[src/rtl/ped_button_conditioner.sv]
// Pedestrian push-button front end: synchroniser, debouncer, request FSM,
// WAIT lamp driver and saturating count of accepted presses.
// Optional build macro: WAIT_LAMP_BLINK_EN makes the WAIT lamp blink at 1 Hz
// while a request is pending. Without it, the lamp is steady on.
`timescale 1ns/1ps

module ped_button_conditioner #(
    parameter int DEBOUNCE_MS = 20,
    parameter int LOCKOUT_MS  = 5000,
    parameter int CNT_W       = 20
) (
    input  logic       clk,
    input  logic       rst,
    input  logic       button_raw,
    input  logic       ped_walk,
    output logic       button,
    output logic       wait_lamp,
    output logic [7:0] press_count
);

    localparam logic [CNT_W-1:0] DB_LAST = CNT_W'(DEBOUNCE_MS - 1);
    localparam logic [CNT_W-1:0] LO_LAST = (LOCKOUT_MS > 0) ? CNT_W'(LOCKOUT_MS - 1) : '0;

    typedef enum logic [1:0] {IDLE, REQ, SERVE, LOCKOUT} state_t;

    function automatic logic [7:0] sat_inc8(input logic [7:0] v);
        return (v == 8'hFF) ? v : v + 8'd1;
    endfunction

    logic             s1_p0, s2_p1;
    logic             db_p2, db_q_p3;
    logic [CNT_W-1:0] dcnt;
    logic             press;
    state_t           state, state_n;
    logic [CNT_W-1:0] lcnt, lcnt_n;
    logic [7:0]       count_n;

    // Stage p0/p1: two-flop synchroniser on the asynchronous contact
    always_ff @(posedge clk) begin
        if (rst) begin
            s1_p0 <= 1'b0;
            s2_p1 <= 1'b0;
        end else begin
            s1_p0 <= button_raw;
            s2_p1 <= s1_p0;
        end
    end

    // Stage p2: debounced level follows s2 only after it has differed for DEBOUNCE_MS cycles
    always_ff @(posedge clk) begin
        if (rst) begin
            db_p2 <= 1'b0;
            dcnt  <= '0;
        end else if (s2_p1 != db_p2) begin
            if (dcnt == DB_LAST) begin
                db_p2 <= s2_p1;
                dcnt  <= '0;
            end else begin
                dcnt <= dcnt + CNT_W'(1);
            end
        end else begin
            dcnt <= '0;
        end
    end

    // Stage p3: delayed debounced level for rising-edge detection
    always_ff @(posedge clk) begin
        if (rst) db_q_p3 <= 1'b0;
        else     db_q_p3 <= db_p2;
    end

    assign press = db_p2 & ~db_q_p3;

    // Request FSM state, lockout counter and press counter registers
    always_ff @(posedge clk) begin
        if (rst) begin
            state       <= IDLE;
            lcnt        <= '0;
            press_count <= 8'd0;
        end else begin
            state       <= state_n;
            lcnt        <= lcnt_n;
            press_count <= count_n;
        end
    end

    // Next-state logic; ped_walk always wins over a press in the same cycle
    always_comb begin
        state_n = state;
        lcnt_n  = '0;
        count_n = press_count;
        unique case (state)
            IDLE: begin
                if (ped_walk) begin
                    state_n = SERVE;
                end else if (press) begin
                    state_n = REQ;
                    count_n = sat_inc8(press_count);
                end
            end
            REQ: begin
                if (ped_walk) state_n = SERVE;
            end
            SERVE: begin
                if (!ped_walk) state_n = (LOCKOUT_MS == 0) ? IDLE : LOCKOUT;
            end
            LOCKOUT: begin
                lcnt_n = lcnt + CNT_W'(1);
                if (ped_walk) begin
                    state_n = SERVE;
                    lcnt_n  = '0;
                end else if (lcnt == LO_LAST) begin
                    state_n = IDLE;
                    lcnt_n  = '0;
                end
            end
            default: state_n = IDLE;
        endcase
    end

    assign button = (state == REQ);

`ifdef WAIT_LAMP_BLINK_EN
    logic [8:0] blink_cnt;
    logic       blink_lvl;

    // 1 Hz blink phase: starts lit on REQ entry, toggles every 500 cycles, clears outside REQ
    always_ff @(posedge clk) begin
        if (rst || state_n != REQ) begin
            blink_cnt <= 9'd0;
            blink_lvl <= 1'b0;
        end else if (state != REQ) begin
            blink_cnt <= 9'd0;
            blink_lvl <= 1'b1;
        end else if (blink_cnt == 9'd499) begin
            blink_cnt <= 9'd0;
            blink_lvl <= ~blink_lvl;
        end else begin
            blink_cnt <= blink_cnt + 9'd1;
        end
    end

    assign wait_lamp = (state == REQ) && blink_lvl;
`else
    assign wait_lamp = (state == REQ);
`endif

endmodule

[config.mk]
export PLATFORM = ihp-sg13g2
export DESIGN_NAME = ped_button_conditioner
export DESIGN_NICKNAME = d
export VERILOG_FILES = /design/src/rtl/ped_button_conditioner.sv
export SDC_FILE = /design/constraint.sdc
export NUM_CORES = 1
export LEC_CHECK = 0
export BUFFER_PORTS_ARGS = -buffer_cell sg13g2_buf_2
export CORE_MARGIN = 35
export CORE_UTILIZATION = 40
export CTS_BUF_LIST = sg13g2_buf_16
export CTS_CLUSTER_DIAMETER = 150
export DETAILED_ROUTE_END_ITERATION = 10
export GPL_TIMING_DRIVEN = 0
export PLACE_DENSITY = 0.66
export SKIP_CTS_REPAIR_TIMING = 1
export SYNTH_ARGS = -nofsm -noshare
export SYNTH_HDL_FRONTEND = slang
export SYNTH_SLANG_ARGS = --single-unit
[constraint.sdc]
create_clock -name clk -period 1.2 [get_ports clk]
set_input_delay 0.18 -clock clk [delete_from_list [all_inputs] [get_ports clk]]
set_output_delay 0.18 -clock clk [all_outputs]
set_load 0.05 [all_outputs]
==> results.md, run 1 <==
- Mux contribution to synthesized area: 0.384%
- CP Cell Sequence: nand4_1 > nor2_1 > buf_2 > buf_4 > nand4_1 > xor2_1 > nor2_1
- DR iter-0 viols: 97
- Die area: 31900 µm²
- Io pins: 14
- Port bufs: 13
- CTS Sinks: 54
- CP max FO: 8
- ANT nets after route: 0
- Starting Density: 41.1%
- Maxcap violations: 0
- Slowest stage cell, crit path: dfrbpq_2
- Compound-Gate Fraction of Synth Area: less than 1%
- Critical Path AT: about 1.2 ns
- CP top delay family: simple AND/OR/NAND/NOR gates
- Cell area power density: a little under 700 nW/µm²
- Largest area contributor in the netlist: dfrbpq_1
- Worst Setup Start Kind: flip-flop
- Antenna diodes: 0
- Pwr Total: 4.12 mW
- Post-route clock period utilization: 97.5%
- Syn-to-layout area delta: 29.0%
- Drt wl/cell: 18.8 µm
- Xor and xnor area share after synthesis: 13.8%
- First-pass GRT wire length: between 10 and 15 mm
- HP Class: in -> reg
- CTS clk-pin slew, worst paths: 0.02 ns
- TritonRoute pass-1 iters: 4
- Chip width: 179 µm
- Synth area leaders: dfrbpq_1 56%, nor2_1 8.3%, xor2_1 7.4%
- CTS tree: built
- Critical path class: reg -> reg
- Simple logic cell fraction of the synthesized area: 27.1%
- Post-layout nets: 366
- Final HPWL from detailed placement: 4.77 mm
- FMAX: 855 MHz
- CP max stage delay: 0.21 ns
- Sequential-to-total area share from yosys stat: 56.0%
- Seq cells post-synth: 54
- Gr ovfl total: 0
- CORE AREA: roughly 11000 µm²
- Ys Warns: 1
- Metal2 wire length: ~4.1 mm
- Worst Path Required: 1.24 ns
- Drt via density: about 5.1
- Slew headroom: around 92%
- Fin crit period: 1.17 ns
- Cell Area, Synth: 4720 µm²
- Skew final: between 0.0015 and 0.002 ns
- Max-slew violations: 0
- Final hold vios: 0
- WP buf/inv: 2
- Yosys cell types: 28
- Root Driver: buf_16
- Peak VDD IR: around 4000 µV
- Max Root-Sink Buffers: 2
- Max-fanout violation count: 0
- Clock Latency Late Sink: around 0.16 ns
- CP endpoint kind: flip-flop
- Largest family of logic cells by synthesized area: simple AND/OR/NAND/NOR gates
- Static Leak: approximately 370 nW
- Drt drc: 0
- Outcome: complete, no violations
- RSZ-0062 raised after global routing: yes
- Gate Count Post-Synth: 261
- Vias in the first global route: 1844
- WL Metal4: 84 µm
- RD Place Congestion: 0.468
- Post-synth top area share: 56.0%
- Num CTS Buffers: 9
- DR vias: 1848
- Ratio of cells with drive above 1 in the final layout: 18.0%
- Tap cell count: 0
- Chip height: ~180 µm
- Setup Viol. Count Final: 0
- DRT Wirelength: ~6.8 mm
- GRT Util Overall: approximately 2.9%
- Mean post-synth cell area: 18.1 µm²
- Setup TNS: 0 ns
- Worst Tran Pin Value: around 0.21 ns
- Row Count: 28
- DR WL Metal3: about 2.6 mm
- Pin count of the biggest net entering global routing: 9
- Initial antenna violation count: 0
- H-tree depth: 3
## layout by cell type (no fill, tap or decap), types with 2 or more instances in the layout
cell	n
buf_4	2
nand4_1	12
buf_2	20
dfrbpq_2	13
buf_16	11
and2_1	2
nand2b_1	3
nor3_1	12
nor2b_1	7
nor4_2	9
xor2_1	24
nand2_1	14
nor2_1	50
or2_1	3
buf_1	17
xnor2_1	21
and3_1	5
buf_8	3
nor2_2	5
dfrbpq_1	41
tiehi	54
or4_1	2
inv_1	9
nand3_1	15
## area by class of cell
type	count	area, µm²
flip-flops and latches	54	2670
clock buffers	9	408
inverters	7	38.1
plain buffers	7	111
repair buffers	37	385
clock inverters	2	10.9
fillers	619	5390
multi-input cells	192	2080
tie cells	54	392
## Yosys cell counts
cell,count
nor4_1,9
and2_1,2
xor2_1,24
nor3_1,13
buf_4,1
nand2b_1,3
xnor2_1,21
or3_2,1
nor2b_1,7
nor2_1,54
and3_1,5
buf_1,3
o21ai_1,1
or3_1,1
dfrbpq_1,54
nand3_1,15
a21oi_1,1
nand2_1,14
inv_1,7
nand4_1,12
mux2_1,1
nor2_2,1
buf_2,3
or4_1,2
nor4_2,1
or2_1,3
nand3b_1,1
tiehi,1
## metal layers
metal / track usage, % / share of wire (%) / vias up
Metal4: 0.0280 / 1.2 / 0
Metal1: - / - / 1067
Metal3: 4.21 / 39 / 16
Metal5: 0 / 0 / -
Metal2: 7.66 / 60 / 765
## worst reg2reg max path, stage delays in order (launching register included)
cell	delay [ns]
dfrbpq_2	0.21
nand4_1	0.18
nor2_1	0.12
buf_2	0.11
buf_4	0.11
nand4_1	0.13
xor2_1	0.13
nor2_1	0.06
## sequential cells by signal (all words and copies together), names as in the netlist
| register | cells |
|---|---|
| dcnt | 20 |
| lcnt | 20 |
| press_count | 8 |
| state | 2 |
| db_p2 | 1 |
| db_q_p3 | 1 |
| s1_p0 | 1 |
| s2_p1 | 1 |
## path summary, 6_finish.rpt
kind / startpoint / to / slack [ns] / cells after the start
setup / recovery: lcnt[4]$_SDFF_PP0_ / lcnt[19]$_SDFF_PP0_ / 0.03 / 7
hold / removal: button_raw / s1_p0$_SDFF_PP0_ / 0.17 / 2
setup reg to reg: lcnt[4]$_SDFF_PP0_ / lcnt[19]$_SDFF_PP0_ / 0.03 / 7
hold reg to reg: s1_p0$_SDFF_PP0_ / s2_p1$_SDFF_PP0_ / 0.26 / 1
## logic make-up after synthesis
logic type	after synthesis
buf+inv	14
flops	54
xor+xnor	45
mux	1
compound gates	2
other cells	1
simple gates	144
## where the power goes
| group | total, mW | switching (mW) | internal (mW) |
|---|---|---|---|
| clock | 1.60 | 0.502 | 1.09 |
| sequential | 2.46 | 0.00591 | 2.45 |
| combinational | 0.0634 | 0.0401 | 0.0233 |
| total | 4.12 | 0.548 | 3.57 |
## metrics by stage
| step | instance area (µm²) | hold WS, ns | cells | util, % | setup slack (ns) |
|---|---|---|---|---|---|
| 3_5_place_dp | 5270 | 0.251 | 332 | 45.9 | -0.346 |
| 6_report | 6090 | 0.171 | 362 | 53.0 | 0.0305 |
| 3_3_place_gp | 5230 | 0.248 | 327 | 45.6 | -0.170 |
| 5_1_grt | 6090 | 0.161 | 362 | 53.0 | -0.0433 |
| 4_1_cts | 5690 | 0.160 | 343 | 49.6 | -0.357 |
| 2_1_floorplan | 5120 | 0.233 | 314 | - | 0.0367 |
No activity file was read; power rests on OpenSTA's default activity.
==> run 2: changes to the inputs <==
--- a/config.mk
+++ b/config.mk
@@ -12,7 +12,6 @@
 export CTS_CLUSTER_DIAMETER = 150
 export DETAILED_ROUTE_END_ITERATION = 10
 export GPL_TIMING_DRIVEN = 0
-export PLACE_DENSITY = 0.66
 export SKIP_CTS_REPAIR_TIMING = 1
 export SYNTH_ARGS = -nofsm -noshare
 export SYNTH_HDL_FRONTEND = slang
==> run 2 against run 1 <==
  * Core utilization rose by 0.25 points
  * Largest cell class unchanged
  * Total power shrank 0.16%
  * Non-clock buffer count rose by 5
  * Critical endpoint is now lcnt[6]$_SDFF_PP0_
  * Design area increased by 0.48%
  * Sequential power is essentially flat
  * First-iteration DRC count shrank 56%
  * Largest power group unchanged
  * Routed wire length decreased by 0.19%
  * Setup slack gained 0.017 ns
  * Clock power hardly changed
  * Register-to-register slack better by 0.02 ns
==> results.md, run 2 (synthesis gave the netlist of run 1 again) <==
- Outcome: complete, no violations
- Max-fanout violation count: 0 (unchanged)
- Syn-to-layout area delta: 29.6%
- Vias in the first global route: 1860 (+0.87%)
- GRT Util Overall: 2.92% (+0.040 points)
- Static Leak: 367 nW (-1.0%)
- WP buf/inv: 2 (unchanged)
- Critical path class: reg -> reg
- Worst reg2reg startpoint: lcnt[6]$_SDFF_PP0_
- Root Driver: buf_16
- Setup ws final: 0.0477 ns (+0.0172 ns)
- Most frequent cells in the layout: 54 x tiehi, 51 x nor2_1, 34 x dfrbpq_1
- DP Area: 5270 µm² (unchanged)
- Maxcap violations: 0 (unchanged)
- Worst Path Required: 1.25 ns (about the same)
- Drt wl/cell: 18.5 µm (-1.6%)
- RD Place Congestion: 0.468 (about the same)
- Metal2 wire length: 4.16 mm (+2.2%)
- CTS clk-pin slew, worst paths: 0.02 ns (about the same)
- Register share of total power: 59.8% (about the same)
- WL Metal4: 58 µm (-31%)
- CORE AREA: 11500 µm² (unchanged)
- Cell area power density: 672 nW/µm² (-0.64%)
- Initial antenna violation count: 0 (unchanged)
- Post-Place Worst Slack: -0.361 ns (-0.0146 ns)
- CP endpoint kind: flip-flop
- DR iter-0 viols: 43 (-56%)
- RSZ-0062 raised after global routing: yes
- Worst Tran Pin Value: 0.262 ns (+0.0533 ns)
- Num CTS Buffers: 9 (unchanged)
- FF-to-FF path depth: 7 (unchanged)
- Switching power: 543 µW (-0.96%)
- Max-slew violations: 0 (unchanged)
- Drt via density: 5.04 (-1.3%)
- Most common cell after layout, fill and taps aside: tiehi
- Final hold vios: 0 (unchanged)
- Starting Density: 41.1% (unchanged)
- Worst reg2reg setup slack: 0.05 ns (+0.02 ns)
- Max Root-Sink Buffers: 2 (unchanged)
- Pin count of the biggest net entering global routing: 9 (unchanged)
- Chip width: 179 µm (unchanged)
- Comb pwr share: 1.5% (about the same)
- Final HPWL from detailed placement: 4.91 mm (+2.8%)
- Worst Hold Launch: button_raw
- DRT Wirelength: 6.78 mm (-0.19%)
- Clock Latency Late Sink: 0.16 ns (about the same)
- Post-route clock period utilization: 96.0% (-1.4 points)
- DR WL Metal3: 2.56 mm (-2.9%)
- Port bufs: 13 (unchanged)
- CTS Sinks: 54 (unchanged)
- Fin crit period: 1.15 ns (-0.0172 ns)
- Skew final: 0.00172 ns (-0.0000703 ns)
- Biggest regs: dcnt: 20 flops, lcnt: 20 flops, press_count: 8 flops
- CP max FO: 8 (unchanged)
- Die area: 31900 µm² (unchanged)
- CP top delay family: simple AND/OR/NAND/NOR gates
- ANT nets after route: 0 (unchanged)
- Row Count: 28 (unchanged)
- H-tree depth: 3 (unchanged)
- Slowest stage cell, crit path: nor4_2
- CTS tree: built
- Drt drc: 0 (unchanged)
- Gr ovfl total: 0 (unchanged)
- Post-layout instance area: 6120 µm² (+0.48%)
- Worst Setup Start Kind: flip-flop
- Post-layout nets: 371 (+1.4%)
- Clock power frac: 38.7% (about the same)
- CP dominant cell by count: nor4_2
- Internal power: 3.57 mW (about the same)
- Ratio of cells with drive above 1 in the final layout: 18.5% (+0.57 points)
- FMAX: 868 MHz (+1.5%)
- Tap cell count: 0 (unchanged)
- CP Cell Sequence: nor4_2 > nand3b_1 > nor4_2 > or3_1 > buf_2 > buf_8 > nor2_1
- Switching Share: 13.2% (-0.11 points)
- Antenna diodes: 0 (unchanged)
- Slew headroom: 89.6% (-2.1 points)
- Hold-critical path endpoint: s1_p0$_SDFF_PP0_
- Chip height: 179 µm (unchanged)
- HP Class: in -> reg
- DR vias: 1850 (+0.11%)
- First-pass GRT wire length: 10.9 mm (+2.9%)
- R2R Path End: lcnt[6]$_SDFF_PP0_
- Peak VDD IR: 4670 µV (+16%)
- Setup Viol. Count Final: 0 (unchanged)
- CP max stage delay: 0.22 ns (about the same)
- Top sig layer: Metal4
- Hold path depth: 2 (unchanged)
- Critical Path AT: 1.20 ns (about the same)
- TritonRoute pass-1 iters: 4 (unchanged)
- Io pins: 14 (unchanged)
## run 2: how the worst max path moves through the flow
stage | startpoint | end | slack, ns | cells past startpoint
after floorplan | dcnt[2]$_SDFF_PP0_ | dcnt[19]$_SDFF_PP0_ | 0.04 | 5
after detailed placement | dcnt[16]$_SDFF_PP0_ | dcnt[18]$_SDFF_PP0_ | -0.36 | 8
final | lcnt[6]$_SDFF_PP0_ | lcnt[6]$_SDFF_PP0_ | 0.05 | 7
after global routing | lcnt[6]$_SDFF_PP0_ | lcnt[9]$_SDFF_PP0_ | -0.05 | 7
after CTS | dcnt[16]$_SDFF_PP0_ | dcnt[18]$_SDFF_PP0_ | -0.37 | 8
after global placement | dcnt[16]$_SDFF_PP0_ | dcnt[18]$_SDFF_PP0_ | -0.18 | 7
## run 2: power groups by stage
stage	sequential, mW	combinational, mW	clock [mW]
after floorplan	2.47	0.0395	0
after global placement	2.47	0.0503	0
after detailed placement	2.47	0.0522	0
after CTS	2.45	0.0523	1.64
after global routing	2.46	0.0709	1.70
final	2.46	0.0616	1.59
## run 2: layer usage
metal   global-route usage (%)  up-vias
Metal5                       0        -
Metal4                       0        0
Metal3                    4.23       11
Metal2                    7.84      766
Metal1                       -     1073
## run 2: area by class of cell
| type | count | area (µm²) |
|---|---|---|
| plain buffers | 5 | 70.8 |
| clock buffers | 9 | 408 |
| clock inverters | 2 | 10.9 |
| fillers | 629 | 5360 |
| inverters | 7 | 38.1 |
| multi-input cells | 192 | 2070 |
| flip-flops and latches | 54 | 2680 |
| tie cells | 54 | 392 |
| repair buffers | 44 | 445 |
## run 2: metrics by stage
step           setup TNS, ns  util [%]  hold WS [ns]  std cells  total power, mW
2_1_floorplan              0         -         0.233        314             2.51
3_3_place_gp           -4.40      45.6         0.248        327             2.52
3_5_place_dp           -7.40      45.9         0.260        332             2.53
4_1_cts                -7.93      49.6         0.157        343             4.14
5_1_grt               -0.615      53.3         0.154        367             4.23
6_report                   0      53.3         0.169        367             4.11
## run 2: worst register-to-register path: stages, from the launching register on
cell,delay [ns]
dfrbpq_2,0.19
nor4_2,0.13
nand3b_1,0.13
nor4_2,0.22
or3_1,0.15
buf_2,0.10
buf_8,0.08
nor2_1,0.03
==> run 3: changes to the inputs <==
--- a/config.mk
+++ b/config.mk
@@ -12,6 +12,7 @@
 export CTS_CLUSTER_DIAMETER = 150
 export DETAILED_ROUTE_END_ITERATION = 10
 export GPL_TIMING_DRIVEN = 0
+export REMOVE_ABC_BUFFERS = 1
 export SKIP_CTS_REPAIR_TIMING = 1
 export SYNTH_ARGS = -nofsm -noshare
 export SYNTH_HDL_FRONTEND = slang
==> run 3 against run 2 <==
  * Fmax decreased by 1.3%
  * Cell count is 1.6% lower
  * Sequential cell count unchanged
  * Register-to-register slack got worse by 0.02 ns
  * Critical endpoint is now dcnt[19]$_SDFF_PP0_
  * Largest cell class unchanged
  * Routed wire length grew 1.8%
  * Design area is 2.2% lower
  * Clock skew increased by 0.0030 ns
  * First-iteration DRC count is 120% higher
  * Critical path depth is 1 lower
  * Sequential power hardly changed
  * Total power fell by 0.14%
  * Critical path type unchanged
==> results.md, run 3 (synthesis gave the netlist of run 1 again) <==
- Outcome: complete, no violations
- RD Place Congestion: 0.470 (+0.34%)
- Comb pwr share: 1.4% (about the same)
- First-pass GRT wire length: 10.4 mm (-4.6%)
- Slew headroom: 90.5% (+0.92 points)
- Critical Path AT: 1.21 ns (about the same)
- Clock Latency Late Sink: 0.16 ns (about the same)
- Biggest regs: dcnt: 20 flops, lcnt: 20 flops, press_count: 8 flops
- Post-layout nets: 365 (-1.6%)
- Io pins: 14 (unchanged)
- DR WL Metal3: 2.60 mm (+1.4%)
- Vias in the first global route: 1766 (-5.1%)
- FMAX: 856 MHz (-1.3%)
- Worst Path Required: 1.24 ns (about the same)
- Most frequent cells in the layout: 54 x tiehi, 52 x nor2_1, 41 x dfrbpq_1
- Starting Density: 41.1% (unchanged)
- Cell area power density: 686 nW/µm² (+2.1%)
- CP max stage delay: 0.24 ns (+0.02 ns)
- Final core utilization: 52.1% (-1.2 points)
- Maxcap violations: 0 (unchanged)
- Peak VDD IR: 5870 µV (+26%)
- Setup Viol. Count Final: 0 (unchanged)
- Worst Tran Pin Value: 0.238 ns (-0.0231 ns)
- Register share of total power: 59.8% (about the same)
- DR iter-0 viols: 95 (+120%)
- Tap cell count: 0 (unchanged)
- GRT Util Overall: 2.81% (-0.11 points)
- Max-fanout violation count: 0 (unchanged)
- CP max FO: 4 (-4)
- Metal2 wire length: 4.22 mm (+1.4%)
- CTS tree: built
- CP top delay family: simple AND/OR/NAND/NOR gates
- Drt via density: 5.18 (+2.8%)
- Static Leak: 374 nW (+1.8%)
- Slowest stage cell, crit path: nor4_2
- Final HPWL from detailed placement: 4.89 mm (-0.43%)
- Fin crit period: 1.17 ns (+0.0154 ns)
- Skew final: 0.00477 ns (+0.00305 ns)
- ANT nets after route: 0 (unchanged)
- Ratio of cells with drive above 1 in the final layout: 16.1% (-2.5 points)
- Pin count of the biggest net entering global routing: 9 (unchanged)
- Antenna diodes: 0 (unchanged)
- Post-route clock period utilization: 97.3% (+1.3 points)
- CP Cell Sequence: nand4_1 > buf_4 > nor4_2 > nand4_1 > xor2_1 > nor2_2
- H-tree depth: 3 (unchanged)
- Die area: 31900 µm² (unchanged)
- Switching power: 542 µW (-0.22%)
- CTS clk-pin slew, worst paths: 0.02 ns (about the same)
- Num CTS Buffers: 9 (unchanged)
- CP endpoint kind: flip-flop
- Port bufs: 13 (unchanged)
- Critical path class: reg -> reg
- Syn-to-layout area delta: 26.7%
- Most common cell after layout, fill and taps aside: tiehi
- WL Metal4: 88 µm (+52%)
- HP Class: in -> reg
- Initial antenna violation count: 0 (unchanged)
- WP buf/inv: 1 (-1)
- Root Driver: buf_16
- Switching Share: 13.2% (about the same)
- Row Count: 28 (unchanged)
- Chip width: 179 µm (unchanged)
- Drt wl/cell: 19.1 µm (+3.5%)
- Worst Setup Start Kind: flip-flop
- Chip height: 179 µm (unchanged)
- Pwr Total: 4.11 mW (-0.14%)
- Gr ovfl total: 0 (unchanged)
- DRT Wirelength: 6.90 mm (+1.8%)
- TritonRoute pass-1 iters: 4 (unchanged)
- Max Root-Sink Buffers: 2 (unchanged)
- Clock power frac: 38.7% (about the same)
- Final hold vios: 0 (unchanged)
- CORE AREA: 11500 µm² (unchanged)
- Internal power: 3.56 mW (-0.13%)
- CP dominant cell by count: nand4_1
- Max-slew violations: 0 (unchanged)
- CTS Sinks: 54 (unchanged)
- DR vias: 1871 (+1.1%)
- Drt drc: 0 (unchanged)
run 3: worst paths after layout:
path              slack, ns               start                          end  depth (start not counted)
setup / recovery       0.03  dcnt[4]$_SDFF_PP0_          dcnt[19]$_SDFF_PP0_                          6
hold / removal         0.15                 rst  press_count[4]$_SDFFE_PP0P_                          2
setup reg to reg       0.03  dcnt[4]$_SDFF_PP0_          dcnt[19]$_SDFF_PP0_                          6
hold reg to reg        0.26    s1_p0$_SDFF_PP0_             s2_p1$_SDFF_PP0_                          1
run 3: layout make-up:
cell class | instances | area (µm²)
Sequential cell | 54 | 2670
Timing Repair Buffer | 43 | 403
Fill cell | 630 | 5500
Tie cell | 54 | 392
Clock inverter | 2 | 10.9
Multi-Input combinational cell | 192 | 2060
Inverter | 7 | 38.1
Clock buffer | 9 | 408
run 3: layer usage:
metal / up-vias / GRT usage (%) / share of wire [%]
Metal1: 1065 / - / -
Metal2: 785 / 7.50 / 61
Metal3: 21 / 4.12 / 38
Metal4: 0 / 0 / 1.3
Metal5: - / 0 / 0
run 3: power groups by stage:
stage	Clock, mW	Sequential [mW]	Combinational (mW)
final	1.59	2.46	0.0579
after global routing	1.70	2.46	0.0658
after CTS	1.63	2.45	0.0514
after detailed placement	0	2.47	0.0513
after global placement	0	2.47	0.0477
after floorplan	0	2.47	0.0349
run 3: metrics by stage:
stage	setup TNS [ns]	worst slack, ns	hold WS, ns	cell area (µm²)	std cells
6_report	0	0.0323	0.149	5980	361
5_1_grt	-0.100	-0.0581	0.145	5980	361
4_1_cts	-10.95	-0.466	0.134	5640	339
3_5_place_dp	-10.27	-0.447	0.253	5220	328
3_3_place_gp	-8.80	-0.265	0.252	5160	320
2_1_floorplan	-0.282	-0.0553	0.233	5040	307
